==> src/rtl/burst_arb_pkg.sv <==
// Shared types for the round-robin burst arbiter.
package burst_arb_pkg;

    localparam int STATE_W = 2;

    typedef enum logic [STATE_W-1:0] {
        IDLE = 2'd0,
        RUN  = 2'd1,
        LAST = 2'd2
    } state_t;

endpackage

==> src/rtl/rr_pick.sv <==
// Round-robin picker: first set request at or after ptr, wrapping mod N.
module rr_pick #(
    parameter int N   = 4,
    parameter int IDW = $clog2(N)
) (
    input  logic [N-1:0]   req,
    input  logic [IDW-1:0] ptr,
    output logic           any,
    output logic [IDW-1:0] idx
);

    logic [2*N-1:0] dbl;
    logic [2*N-1:0] shifted;
    logic [N-1:0]   rot;
    logic [IDW-1:0] off;
    logic [IDW:0]   sum;

    // Rotate so that bit 0 of rot corresponds to requester ptr.
    always_comb begin
        dbl     = {req, req};
        shifted = dbl >> ptr;
        rot     = shifted[N-1:0];
        off     = '0;
        for (int i = N - 1; i >= 0; i--) begin
            if (rot[i]) off = IDW'(i);
        end
        sum = {1'b0, ptr} + {1'b0, off};
        if (sum >= (IDW+1)'(N)) sum = sum - (IDW+1)'(N);
        any = |req;
        idx = sum[IDW-1:0];
    end

endmodule

==> src/rtl/burst_arb.sv <==
// Round-robin burst scheduler sharing one burst resource among N requesters.
// state | meaning
// IDLE  | no grant, arbitrating among current requests
// RUN   | one requester granted, run length counting
// LAST  | burst ended, one dead cycle before re-arbitration
module burst_arb
    import burst_arb_pkg::*;
#(
    parameter int N         = 4,
    parameter int MAX_BURST = 16,
    parameter int IDW       = $clog2(N),
    parameter int CW        = $clog2(MAX_BURST + 1)
) (
    input  logic           clk,
    input  logic           rst,
    input  logic [N-1:0]   req,
    output logic [N-1:0]   gnt,
    output logic [IDW-1:0] gnt_id,
    output logic           busy,
    output logic           start,
    output logic           last,
    output logic           trunc,
    output logic [CW-1:0]  burst_len
);

    state_t         state, state_n;
    logic [IDW-1:0] ptr, ptr_n;
    logic [CW-1:0]  run_cnt, run_cnt_n;
    logic [N-1:0]   gnt_n;
    logic [IDW-1:0] gnt_id_n;
    logic           busy_n, start_n, last_n, trunc_n;
    logic [CW-1:0]  burst_len_n;

    logic           pick_any;
    logic [IDW-1:0] pick_idx;

    rr_pick #(.N(N), .IDW(IDW)) u_pick (
        .req (req),
        .ptr (ptr),
        .any (pick_any),
        .idx (pick_idx)
    );

    always_ff @(posedge clk) begin
        if (rst) begin
            state     <= IDLE;
            ptr       <= '0;
            run_cnt   <= '0;
            gnt       <= '0;
            gnt_id    <= '0;
            busy      <= 1'b0;
            start     <= 1'b0;
            last      <= 1'b0;
            trunc     <= 1'b0;
            burst_len <= '0;
        end else begin
            state     <= state_n;
            ptr       <= ptr_n;
            run_cnt   <= run_cnt_n;
            gnt       <= gnt_n;
            gnt_id    <= gnt_id_n;
            busy      <= busy_n;
            start     <= start_n;
            last      <= last_n;
            trunc     <= trunc_n;
            burst_len <= burst_len_n;
        end
    end

    // Outputs are computed for the state being entered, then registered.
    always_comb begin
        state_n     = state;
        ptr_n       = ptr;
        run_cnt_n   = run_cnt;
        gnt_n       = gnt;
        gnt_id_n    = gnt_id;
        busy_n      = busy;
        start_n     = 1'b0;
        last_n      = 1'b0;
        trunc_n     = 1'b0;
        burst_len_n = burst_len;
        case (state)
            IDLE: begin
                if (pick_any) begin
                    state_n   = RUN;
                    gnt_n     = {{(N-1){1'b0}}, 1'b1} << pick_idx;
                    gnt_id_n  = pick_idx;
                    busy_n    = 1'b1;
                    start_n   = 1'b1;
                    run_cnt_n = CW'(1);
                end
            end
            RUN: begin
                if (req[gnt_id] && (run_cnt < CW'(MAX_BURST))) begin
                    run_cnt_n = run_cnt + CW'(1);
                end else begin
                    state_n     = LAST;
                    gnt_n       = '0;
                    busy_n      = 1'b0;
                    last_n      = 1'b1;
                    trunc_n     = req[gnt_id];
                    burst_len_n = run_cnt;
                    ptr_n       = (gnt_id == IDW'(N - 1)) ? '0 : gnt_id + IDW'(1);
                end
            end
            LAST: begin
                state_n = IDLE;
            end
            default: begin
                state_n = IDLE;
                gnt_n   = '0;
                busy_n  = 1'b0;
            end
        endcase
    end

endmodule

==> config.mk <==
export PLATFORM = asap7
export DESIGN_NAME = burst_arb
export DESIGN_NICKNAME = d
export VERILOG_FILES = /design/src/rtl/burst_arb_pkg.sv /design/src/rtl/rr_pick.sv /design/src/rtl/burst_arb.sv
export SDC_FILE = /design/constraint.sdc
export NUM_CORES = 1
export LEC_CHECK = 0
export ABC_AREA = 1
export BUFFER_PORTS_ARGS = -buffer_cell BUFx4_ASAP7_75t_R
export CAP_MARGIN = 0
export CORE_ASPECT_RATIO = 0.7
export CORE_UTILIZATION = 30
export CORNER = TC
export CTS_CLUSTER_DIAMETER = 15
export DETAILED_ROUTE_END_ITERATION = 16
export PLACE_DENSITY = 0.53
export SYNTH_ARGS = -nofsm -noshare
export SYNTH_HDL_FRONTEND = slang
export SYNTH_HIERARCHICAL = 1
export SYNTH_MINIMUM_KEEP_SIZE = 0
export SYNTH_SLANG_ARGS = --single-unit
==> constraint.sdc <==
# times in ps, capacitances in fF
create_clock -name clk -period 320 [get_ports clk]
set_input_delay 64 -clock clk [delete_from_list [all_inputs] [get_ports clk]]
set_output_delay 64 -clock clk [all_outputs]
set_load 2 [all_outputs]
; ---- After elaboration in Yosys (flattened, before gate mapping)
; Cells that the tools add are included.
[totals]
register_bits = 24
in_bits = 6
out_inout_bits = 15
elab_cells = 63
[op_classes]
n_addsub = 4
order_cmp = 3
n_eq_ne = 6
shift = 2
n_mux = 22
bitwise = 4
reduce_logical = 12
[ops]
columns = operator, n
row1 = 2-bit two-way mux, 8
row2 = 4-bit case mux with 3 select lines, 1
row3 = 5-bit two-way mux, 2
row4 = 5-bit case mux with 2 select lines, 1
row5 = 4-bit two-way mux, 2
row6 = 8-bit by 2-bit >> shifter with 4-bit output, 1
row7 = "2-bit inequality test, second input constant", 3
row8 = 2-bit AND reduction, 3
row9 = 3-bit AND reduction, 2
row10 = "5-bit by 1-bit adder with 5-bit output, second input constant", 1
row11 = "5-bit less-than comparator, second input constant", 1
row12 = 1-bit two-way mux, 5
row13 = "2-bit == test, second input constant", 2
row14 = 1-bit inverter, 4
row15 = 2-bit case mux with 2 select lines, 1
row16 = 2-bit OR reduction, 2
row17 = 4-bit OR reduction, 1
row18 = "1-bit by 2-bit << shifter with 4-bit output, first input constant", 1
row19 = 2-bit by 2-bit adder with 3-bit output, 1
row20 = "3-bit greater-or-equal comparator, second input constant", 1
row21 = "2-bit by 3-bit less-than comparator with 1-bit output, second input constant", 1
row22 = 1-bit case mux with 3 select lines, 1
row23 = 3-bit OR reduction, 1
row24 = "2-bit by 1-bit adder with 2-bit output, second input constant", 1
row25 = 6 further kinds, 6

; ---- Longest topological paths before layout
; Gate-level depths: netlist of the first run.
[depth]
word_depth = 11
ltp_mapped = 14
depth_no_buf = 14

; ---- Cells and area by module
; Netlist of the first run, hierarchy kept.
[by_module_without_submodules]
columns = mod, instances, cells_each, area_each_um2, seq_area_each_um2
row1 = burst_arb, 1, 159, 19.479, 6.998
row2 = rr_pick, 1, 64, 7.232, 0.000

; ---- Least setup slack after synthesis of the first run
; OpenSTA, ideal clock, no wires.
[synth_timing]
kind = register -> register
start = register ptr[0]
end = register gnt[0]
setup_ps = 20.4
arrival_time_ps = 298.3
required_time_ps = 299.6
path_slack_ps = 1.4
stages_incl_launch_ff = 15
path_buffers = 1
synth_period_minus_slack_ps = 318.6
cell_sequence = DFFHQNx1 -> INVx1 -> BUFx12f -> AND2x4 -> OAI21x1 -> NAND2x2 -> NOR2x2 -> INVx3 -> AOI21x1 -> OAI21x1 -> NAND2x2 -> INVx1 -> AND3x1 -> OAI21x1 -> NOR2x2
[synth_via]
elab_chain_len = 11
elab_cells_between_ends = 12
classes_between = add/sub (2) / order compare (1) / shift (2) / mux (7)
[synth_lines]
columns = item, line
row1 = "start, declared", burst_arb.sv:27  ; logic [IDW-1:0] ptr, ptr_n;
row2 = "start signal, assigned", burst_arb.sv:58  ; ptr <= ptr_n;
row3 = 8-bit by 2-bit >> shifter with 4-bit output, rr_pick.sv:21  ; shifted = dbl >> ptr;
row4 = 2-bit two-way mux (4 in a row), rr_pick.sv:25  ; if (rot[i]) off = IDW'(i);
row5 = 2-bit by 2-bit adder with 3-bit output (*), rr_pick.sv:27  ; sum = {1'b0, ptr} + {1'b0, off};
row6 = 3-bit greater-or-equal comparator or 2-bit by 1-bit subtractor with 2-bit output (tied branches), rr_pick.sv:28  ; if (sum >= (IDW+1)'(N)) sum = sum - (IDW+1)'(N);
row7 = 2-bit two-way mux (*), rr_pick.sv:28
row8 = named net pick_idx[1], burst_arb.sv:35  ; logic [IDW-1:0] pick_idx;
row9 = 1-bit by 2-bit << shifter with 4-bit output (*), burst_arb.sv:86  ; gnt_n = {{(N-1){1'b0}}, 1'b1} << pick_idx;
row10 = 4-bit two-way mux (*), burst_arb.sv:84  ; if (pick_any) begin
row11 = 4-bit case mux with 3 select lines (*), burst_arb.sv:82  ; case (state)
row12 = "end signal, assigned", burst_arb.sv:60  ; gnt <= gnt_n;
row13 = "end, declared", burst_arb.sv:17  ; output logic [N-1:0] gnt,
; Mark *: on every way through the listed nets, which the timed path passes. The rest lies on a longest branch. The select of a mux whose other input is x is not followed.
; A chain may end at the register's enable or synchronous reset.

; ---- Final worst setup path of the first run
[layout_timing]
start = register ptr[0]
end = register gnt[1]
; The elaborated chain is that of the path after synthesis.

==> out/qor.yml, run 1 <==
flow_run:
  maxCapViolations: 0
drt:
  vias: 1804
  drt_iter0_drc: 22
  drtAntennaViolNets: 0
  wl_per_cell_um: 1.51
  drc: 0
  dr.pass1.iters: 2
  viasPerCell: 5.73
  routed_wl_um: 477
timing:
  max_slew_margin: 0.709
  setup_violations: 0
  maxSlewViolCount: 0
  tightest_slew_ps: 93.0
  hold_viol_final: 0
  min_period_ps: 315
  finalClockSkew_ps: 2.60
  fmax_mhz: 3180
  rsz0062_at_grt: "yes"
  fin_hold_ws_ps: 38.5
  period_share: 0.984
  postLayoutSetupSlackWorst_ps: 5.17
pwr:
  finalPower_uw: 377
  power_density_nw_per_um2: 11900
  power_leakage_uw: 0.0290
  ir_drop_uv: 5790
logic_synthesis:
  synth_area_um2: 26.7
  synthDistinctLibCells: 29
  synth_xor_area_frac: 0.0180
  synthCells: 223
  yosys_register_bits: 24
  syn-num-nets: 229
  yosysSeqAreaShare: 0.262
  synth_ff_type: "DFFHQNx1"
  ys_warn_count: 33
  synth_compound_area_frac: 0.262
  synth-adder-area-share: 0
  async_flop_share: 0
  synth_comb_area_leader: "simple AND/OR/NAND/NOR gates"
  synth.avg_cell_area_um2: 0.120
  synthSimpleGateAreaFrac: 0.334
die:
  core-area_um2: 84.9
  dieArea_um2: 131
  dieHeight_um: 9.89
  rows: 28
  floorplan.initialDensity: 0.315
  ioPinCount: 21
  die_x_um: 13.3
worst_setup_path:
  cp.required_ps: 364
  setup.worst_path.start_class: "flip-flop"
  cp_data_arrival_time_ps: 359
  critPathMaxFanout: 6
  path_cells: "INVx2, BUFx6f, BUFx6f, NAND2x2, AOI21x1, NOR2x2, NAND2x2, NOR3x1, OAI21x1, NAND2x2, INVx2, AND3x1, OAI21x1, NOR2x2"
  crit_top_cell: "NAND2x2"
  cp_slowest_stage_delay_ps: 60
  end_kind: "flip-flop"
  cp_slowest_cell: "DFFHQNx1"
  path_class: "flip-flop to flip-flop"
cells_and_area:
  final_nets: 266
  nFillCells: 419
  drive_gt1_frac: 0.355
  diodes: 0
  area_growth_pct: 18.8
  fin_area_um2: 31.7
  finalNonFillerCells: 315
placed_design:
  placedCellCount: 309
  dp_hpwl_um: 369
  gp_congestion: 0.538
  portBuffers: 20
  placed_cell_area_um2: 30.8
  dp_slack_ps: -5.96
clock_tree:
  clk_latency_ps: 54
  cts_root_buf: "BUFx4"
  clock_path_buffers: 2
  htree_levels: 1
  cts_buffers: 3
  numClockSinks: 24
  path_clk_slew_ps: 28
  cts_tree: "done"
grt:
  grt_use_total: 0.0457
  grt_pass1_vias: 1586
  grt_overflow: 0
  grt_max_degree: 16
  grt_pass1_wl_um: 776
status:
  status: "complete, no violations"
worst_hold_path:
  min_path_type: "primary input to flip-flop"
==> layout by cell type, fill, tap and decap left out <==
cell type  instances
AND2x2             7
AND2x4             1
AND3x1             6
AO21x1            12
AOI211x1           1
AOI21x1           26
BUFx3             16
BUFx4             23
BUFx6f             3
DFFHQNx1          24
INVx1             33
INVx2              3
INVx3              4
INVx4              2
INVx8              1
NAND2x1           13
NAND2x2           14
NAND3x1            1
NOR2x1            22
NOR2x2            10
NOR3x1             3
OA21x2             4
OAI21x1           20
OR2x6              1
OR3x1              5
OR4x1              1
XNOR2x2            2
XOR2x2             1
==> power breakdown <==
group | switching [uW] | internal, uW
registers | 8.60 | 108
clock network | 29.0 | 18.4
logic | 129 | 82.8
==> cells by family after synthesis <==
| family | count (synthesis) |
|---|---|
| flops | 24 |
| buf+inv | 49 |
| xor+xnor | 3 |
| simple gates | 84 |
| compound gates | 63 |
==> final timing paths <==
check | from | endpoint | slack, ps | cells after the start
worst min register to register | run_cnt[4]$_SDFFE_PP0P_ | run_cnt[4]$_SDFFE_PP0P_ | 61 | 1
worst min-delay path | rst | gnt[3]$_SDFFE_PP0P_ | 38 | 2
worst max register to register | ptr[0]$_SDFFE_PP0P_ | gnt[1]$_SDFFE_PP0P_ | 5 | 14
worst max-delay path | ptr[0]$_SDFFE_PP0P_ | gnt[1]$_SDFFE_PP0P_ | 5 | 14
==> synth_stat cells (2+ instances only) <==
cell type	n	area share
NAND2x2	9	0.049
AND3x1	6	0.020
NOR3x1	3	0.018
DFFHQNx1	24	0.26
AOI21x1	26	0.11
XNOR2x2	2	0.012
AO21x1	12	0.039
INVx1	35	0.057
OA21x2	4	0.015
NOR2x2	10	0.055
NOR2x1	22	0.072
OAI21x1	20	0.087
BUFx2	3	0.0082
AND2x2	7	0.023
BUFx12f	2	0.020
INVx3	4	0.011
NAND2x1	18	0.059
OR3x1	5	0.016
==> flip-flops by register name, indices dropped and copies added, names as in the netlist, 2 cells and up <==
| register | cells |
|---|---|
| gnt_id | 2 |
| ptr | 2 |
| state | 2 |
| run_cnt | 5 |
| gnt | 4 |
| burst_len | 5 |
==> worst max-delay path, delay by kind of cell (launching register included) <==
kind            cells  cell delay, ps
simple gates        7             120
flops               1              60
compound gates      3              54
buf+inv             4              67
==> final cells by class <==
cell class	instances	area, um2	share of cell area
Clock buffer	3	0.306	0.00965
Clock inverter	1	0.0729	0.00230
Inverter	42	2.16	0.0680
Multi-Input combinational cell	150	16.7	0.526
Sequential cell	24	7.00	0.221
Tap cell	56	1.63	0.0515
Timing Repair Buffer	39	3.88	0.122
==> per-layer routing <==
| metal | track usage | up-vias | routed length (um) |
|---|---|---|---|
| M5 | 0.00446 | 0 | 2 |
| M4 | 0.0186 | 5 | 29 |
| M1 | - | 772 | - |
| M7 | 0 | - | 0 |
| M3 | 0.0688 | 52 | 180 |
| M2 | 0.132 | 975 | 263 |
| M6 | 0 | 0 | 0 |
==> per-stage QoR <==
stage               utilization  setup TNS, ps
floorplan                     -              0
detailed placement        0.362          -14.0
global route              0.374          -30.8
finish                    0.374              0
global placement          0.362          -17.7
CTS                       0.370              0
==> repair_timing <==
action / CTS / global route
endpoints found under the hold margin: 0 / 0
resized for setup: 1 / 8
setup buffers: 1 / 0
endpoints found under the setup margin: 4 / 4
pin swaps: 3 / 11
gates cloned: 1 / 0
hold buffers: 0 / 0
Note: power is estimated with default switching activity, not from simulation.
==> inputs of run 2 (changes only) <==
Settings changed: CORE_UTILIZATION 30 to 25, PLACE_DENSITY 0.53 to 0.47.
==> run 2 against run 1 <==
  * Fmax down 1.3%
  * Flip-flop and latch count did not move
  * Register-to-register slack lost 4 ps
  * Global-route usage decreased by 0.46 points
  * Die area grew 16%
  * Via count rose by 1.4%
  * First-iteration DRC count did not move
  * Clock skew increased by 0.21 ps
  * Total power rose by 3.4%
  * Cell area increased by 2.9%
  * Worst setup slack lost 4.1 ps
  * Critical path type unchanged
  * Sequential share of layout area is 0.63 points lower
==> out/qor.yml, run 2 (synthesized netlist as in run 1, its figures left out) <==
die:
  core-area_um2: 103  # +21%
  dieHeight_um: 10.6  # +7.6%
  die_x_um: 14.4  # +8.1%
  floorplan.initialDensity: 0.259  # -0.0554
  rows: 31  # +11%
  dieArea_um2: 153  # +16%
  ioPinCount: 21  # unchanged
placed_design:
  placedCellCount: 320  # +3.6%
  portBuffers: 20  # unchanged
  placed_cell_area_um2: 31.4  # +2.2%
  gp_congestion: 0.544  # +1.1%
  dp_slack_ps: -0.859  # +5.10 ps
  dp_hpwl_um: 390  # +5.7%
pwr:
  p_comb_frac: 0.569  # +0.006
  ir_drop_uv: 2770  # -52%
  p_sw_uw: 166  # -0.46%
  switching_share: 0.427  # -0.0167
  p_int_uw: 223  # +6.5%
  seq_power_share: 0.301  # -0.010
  power_density_nw_per_um2: 11900  # +0.47%
  power_leakage_uw: 0.0305  # +5.1%
  p_clk_frac: 0.130  # +0.004
worst_hold_path:
  min_path_type: "primary input to flip-flop"
  hold_path_end: "burst_len[0]$_SDFFE_PP0P_"
  hp-start: "rst"
  whs_path_depth: 2  # unchanged
grt:
  grt_pass1_vias: 1710  # +7.8%
  grt_overflow: 0  # unchanged
  grt_use_total: 0.0411  # -0.00459
  grt_pass1_wl_um: 805  # +3.7%
  grt_max_degree: 16  # unchanged
worst_setup_path:
  timing.rr.end: "gnt[1]$_SDFFE_PP0P_"
  worstRegToRegCells: 15  # +1
  cp.required_ps: 363  # about the same
  critPathMaxFanout: 7  # +1
  path_class: "flip-flop to flip-flop"
  r2r_slack_ps: 1  # -4 ps
  setup.worst_path.start_class: "flip-flop"
  end_kind: "flip-flop"
  reg2reg_from: "ptr[0]$_SDFFE_PP0P_"
  cp_data_arrival_time_ps: 362  # +3 ps
clock_tree:
  htree_levels: 1  # unchanged
  path_clk_slew_ps: 26  # -2 ps
  clk_latency_ps: 54  # about the same
  clock_path_buffers: 2  # unchanged
  holdBufCountCts: 0  # unchanged
  cts_buffers: 3  # unchanged
  cts_root_buf: "BUFx4"
  cts_tree: "done"
  numClockSinks: 24  # unchanged
cells_and_area:
  finalNonFillerCells: 328  # +4.1%
  final_common_cell: "INVx1"
  regArea_um2: 7.00  # unchanged
  final_nets: 273  # +2.6%
  diodes: 0  # unchanged
  drive_gt1_frac: 0.361  # +0.00569
  nFillCells: 490  # +17%
  multi_input_area_um2: 16.6  # -0.70%
  reg.largest.list: "burst_len: 5 flops, run_cnt: 5 flops, gnt: 4 flops"
  layout_common_cells: "33 x INVx1, 26 x AOI21x1, 24 x DFFHQNx1"
  area_growth_pct: 22.3
  fin_area_um2: 32.7  # +2.9%
status:
  status: "complete, no violations"
flow_run:
  maxCapViolations: 0  # unchanged
drt:
  topRoutingLayerUsed: "M5"
  drtAntennaViolNets: 0  # unchanged
  wl_m2_um: 250  # -4.9%
  dr.pass1.iters: 2  # unchanged
  dr_wl_m3_um: 188  # +4.4%
  vias: 1829  # +1.4%
  drc: 0  # unchanged
  drt_iter0_drc: 22  # unchanged
  routed_wl_um: 481  # +0.84%
  viasPerCell: 5.58  # -2.6%
  m4_length_um: 35  # +21%
  wl_per_cell_um: 1.47  # -3.2%
timing:
  maxSlewViolCount: 0  # unchanged
  setup_violations: 0  # unchanged
  rsz0062_at_grt: "yes"
  tightest_slew_ps: 89.6  # -3.32 ps
  max_slew_margin: 0.720  # +0.0104
  hold_viol_final: 0  # unchanged
  period_share: 0.997  # +0.0128
  min_period_ps: 319  # +4.08 ps
  fmax_mhz: 3140  # -1.3%
  postLayoutSetupSlackWorst_ps: 1.09  # -4.08 ps
  fin_hold_ws_ps: 39.9  # +1.45 ps
  finalClockSkew_ps: 2.81  # +0.214 ps
==> run 2: cell types whose count changed in the layout (fill, tap and decap cells not counted), sizes merged <==
cell  before  now
BUF       42   50
INV       43   42
==> run 2: routing by layer <==
layer  vias to the layer above  global-route usage
M7                           -                   0
M6                           0                   0
M5                           0             0.00448
M4                          10              0.0191
M3                          56              0.0654
M2                         977               0.111
M1                         786                   -
==> run 2: worst max-delay path by stage <==
stage / startpoint / endpoint / slack (ps) / cells after the start
floorplan: ptr[0]$_SDFFE_PP0P_ / gnt[0]$_SDFFE_PP0P_ / 1 / 14
CTS: ptr[0]$_SDFFE_PP0P_ / gnt[0]$_SDFFE_PP0P_ / 0.7 / 14
detailed placement: ptr[0]$_SDFFE_PP0P_ / gnt[0]$_SDFFE_PP0P_ / -0.9 / 14
global placement: ptr[0]$_SDFFE_PP0P_ / gnt[0]$_SDFFE_PP0P_ / -1 / 14
global route: ptr[0]$_SDFFE_PP0P_ / gnt[1]$_SDFFE_PP0P_ / -10 / 15
finish: ptr[0]$_SDFFE_PP0P_ / gnt[1]$_SDFFE_PP0P_ / 1 / 15
==> run 2: critical path, cell delays in order, from the launching register on <==
cell      delay [ps]
DFFHQNx1          56
INVx1             15
BUFx6f            23
BUFx12f           20
AND2x4            20
OAI21x1           13
NAND2x2           19
NOR2x2            21
INVx3             12
AOI21x1           11
OAI21x1           18
NAND2x2           15
INVx2             10
AND3x1            27
OAI21x1           14
NOR2x2            11
==> run 2: per-stage QoR <==
step | utilization | power, uW | TNS [ps]
after global routing | 0.317 | 407 | -26.6
final | 0.317 | 390 | 0
after detailed placement | 0.305 | 335 | -1.40
after global placement | 0.305 | 335 | -1.94
after CTS | 0.309 | 383 | 0
after floorplan | - | 295 | 0
==> run 2: layout make-up <==
| class | instances | share of cell area |
|---|---|---|
| multi-input cells | 150 | 0.507 |
| flip-flops and latches | 24 | 0.214 |
| repair buffers | 46 | 0.145 |
| inverters | 42 | 0.0656 |
| well taps | 62 | 0.0554 |
| clock buffers | 4 | 0.0129 |
==> run 2: power groups by stage <==
stage / sequential, uW / combinational [uW] / clock [uW]
finish: 117 / 222 / 50.7
global route: 118 / 234 / 54.8
CTS: 117 / 214 / 52.2
detailed placement: 121 / 213 / 0
global placement: 121 / 214 / 0
floorplan: 119 / 176 / 0
==> run 2: timing repair <==
item                                    4_1_cts  5_1_grt
endpoints found under the setup margin        0        4
setup buffers                                 0        4
resized for setup                             0        8
==> inputs of run 3 (changes only) <==
==> constraint.sdc (replaced) <==
# times in ps, capacitances in fF
create_clock -name clk -period 320 [get_ports clk]
set_input_delay 16 -clock clk [delete_from_list [all_inputs] [get_ports clk]]
set_output_delay 16 -clock clk [all_outputs]
set_load 2 [all_outputs]
==> run 3 against run 2 <==
  * Total power shrank 1.3%
  * Critical endpoint is now gnt[0]$_SDFFE_PP0P_
  * Highest routed layer unchanged
  * Fmax is essentially flat
  * Die area is the same
  * Critical path type unchanged
==> out/qor.yml, run 3 (synthesized netlist as in run 1, its figures left out) <==
cells_and_area:
  final_nets: 266  # -2.6%
  multi_input_area_um2: 16.6  # +0.35%
  area_growth_pct: 19.9
  regArea_um2: 7.00  # unchanged
  reg.largest.list: "burst_len: 5 flops, run_cnt: 5 flops, gnt: 4 flops"
  layout_common_cells: "33 x INVx1, 26 x AOI21x1, 24 x DFFHQNx1"
  final_common_cell: "INVx1"
  nFillCells: 500  # +2.0%
  diodes: 0  # unchanged
  utilization: 0.311  # -0.00608
  drive_gt1_frac: 0.347  # -0.0134
worst_setup_path:
  path_cells: "INVx1, BUFx6f, BUFx12f, AND2x4, OAI21x1, NAND2x2, NOR2x2, INVx3, AOI21x1, OAI21x1, NAND2x2, INVx2, AND3x1, OAI21x1, NOR2x2"
  critPathMaxFanout: 7  # unchanged
  crit_buf_inv: 5  # unchanged
  cp.required_ps: 364  # about the same
  cpLargestDelayFamily: "simple AND/OR/NAND/NOR gates"
  cp_data_arrival_time_ps: 363  # about the same
  setup.worst_path.start_class: "flip-flop"
  path_class: "flip-flop to flip-flop"
  end_kind: "flip-flop"
  crit_top_cell: "OAI21x1"
  cp_slowest_cell: "DFFHQNx1"
  cp-startpoint: "ptr[0]$_SDFFE_PP0P_"
  cp_slowest_stage_delay_ps: 56  # about the same
  reg2reg_from: "ptr[0]$_SDFFE_PP0P_"
clock_tree:
  cts_buffers: 3  # unchanged
  htree_levels: 1  # unchanged
  numClockSinks: 24  # unchanged
  clock_path_buffers: 2  # unchanged
  clk_latency_ps: 54  # about the same
  cts_root_buf: "BUFx4"
  path_clk_slew_ps: 26  # about the same
  cts_tree: "done"
placed_design:
  gp_congestion: 0.550  # +0.99%
  dp_hpwl_um: 385  # -1.2%
  portBuffers: 20  # unchanged
drt:
  dr_wl_m3_um: 200  # +6.4%
  drtAntennaViolNets: 0  # unchanged
  drc: 0  # unchanged
  vias: 1808  # -1.1%
  viasPerCell: 5.63  # +1.0%
  m4_length_um: 21  # -40%
  wl_per_cell_um: 1.52  # +3.7%
  dr.pass1.iters: 2  # unchanged
  drt_iter0_drc: 27  # +23%
  routed_wl_um: 488  # +1.5%
  wl_m2_um: 258  # +3.2%
die:
  core-area_um2: 103  # unchanged
  floorplan.initialDensity: 0.259  # unchanged
  ioPinCount: 21  # unchanged
  dieArea_um2: 153  # unchanged
  die_x_um: 14.4  # unchanged
  dieHeight_um: 10.6  # unchanged
  rows: 31  # unchanged
pwr:
  ir_drop_uv: 2340  # -15%
  finalPower_uw: 385  # -1.3%
  power_density_nw_per_um2: 12000  # +0.61%
  power_leakage_uw: 0.0294  # -3.3%
timing:
  rsz0062_at_grt: "yes"
  setup_violations: 0  # unchanged
  min_period_ps: 319  # -0.147 ps
  maxSlewViolCount: 0  # unchanged
  finalClockSkew_ps: 2.82  # +0.00644 ps
  hold_viol_final: 0  # unchanged
  max_slew_margin: 0.699  # -0.0212
  period_share: 0.996  # about the same
  tightest_slew_ps: 96.4  # +6.79 ps
  fmax_mhz: 3140  # about the same
grt:
  grt_pass1_vias: 1671  # -2.3%
  grt_max_degree: 14  # -2
  grt_overflow: 0  # unchanged
  grt_use_total: 0.0425  # +0.00139
  grt_pass1_wl_um: 822  # +2.1%
flow_run:
  maxCapViolations: 0  # unchanged
worst_hold_path:
  hp-start: "rst"
  min_path_type: "primary input to flip-flop"
status:
  status: "complete, no violations"
[run 3: cell types whose count changed in the layout (fill, tap and decap cells not counted), sizes merged]
cell	change
BUF	-7
[run 3: layout make-up]
type / count / area share
tap: 62 / 0.0564
sequential: 24 / 0.218
timing repair buffer: 39 / 0.126
multi-input combinational: 150 / 0.519
clock buffer: 4 / 0.0132
inverter: 42 / 0.0674
[run 3: where the power goes]
part	leakage, uW	total (uW)	internal [uW]	switching, uW
clock network	0.000495	50.3	22.8	27.5
logic	0.0236	217	87.4	130
registers	0.00534	117	109	8.38
[run 3: routing by layer]
layer	global-route usage	vias to the layer above	share of wire
M2	0.114	981	0.53
M5	0.00560	0	0.014
M6	0	0	0
M1	-	772	-
M4	0.0171	12	0.043
M3	0.0699	43	0.41
M7	0	-	0
[run 3: through the flow]
stage	setup WS [ps]	cell area [um2]	hold WS, ps	TNS, ps	std cells
floorplan	1.37	26.7	37.3	0	223
global placement	-0.593	30.6	54.3	-1.32	310
detailed placement	-4.02	30.6	54.6	-7.99	310
CTS	-0.515	32.0	10.2	-0.921	321
global route	-16.6	32.0	12.9	-74.8	321
finish	1.24	32.0	11.2	0	321
[run 3: worst paths after layout]
kind | endpoint | slack, ps | cells past startpoint
worst max register to register | gnt[0]$_SDFFE_PP0P_ | 1 | 15
worst max-delay path | gnt[0]$_SDFFE_PP0P_ | 1 | 15
worst min register to register | run_cnt[4]$_SDFFE_PP0P_ | 60 | 1
worst min-delay path | busy$_SDFFE_PP0P_ | 11 | 4
[run 3: what timing repair did]
action / CTS / global route
setup buffers: 5 / 0
setup endpoints to repair: 2 / 5
pin swaps: 8 / 5
endpoints found under the hold margin: 12 / 0
gates resized for setup: 8 / 2
hold buffers: 2 / 0
[run 3: worst reg2reg max path, delay by kind of cell (launching register included)]
kind	cells	stage delay [ps]
and+or+nand+nor	6	112
DFF	1	56
AOI/OAI and AO/OA	4	56
buffers and inverters	5	84
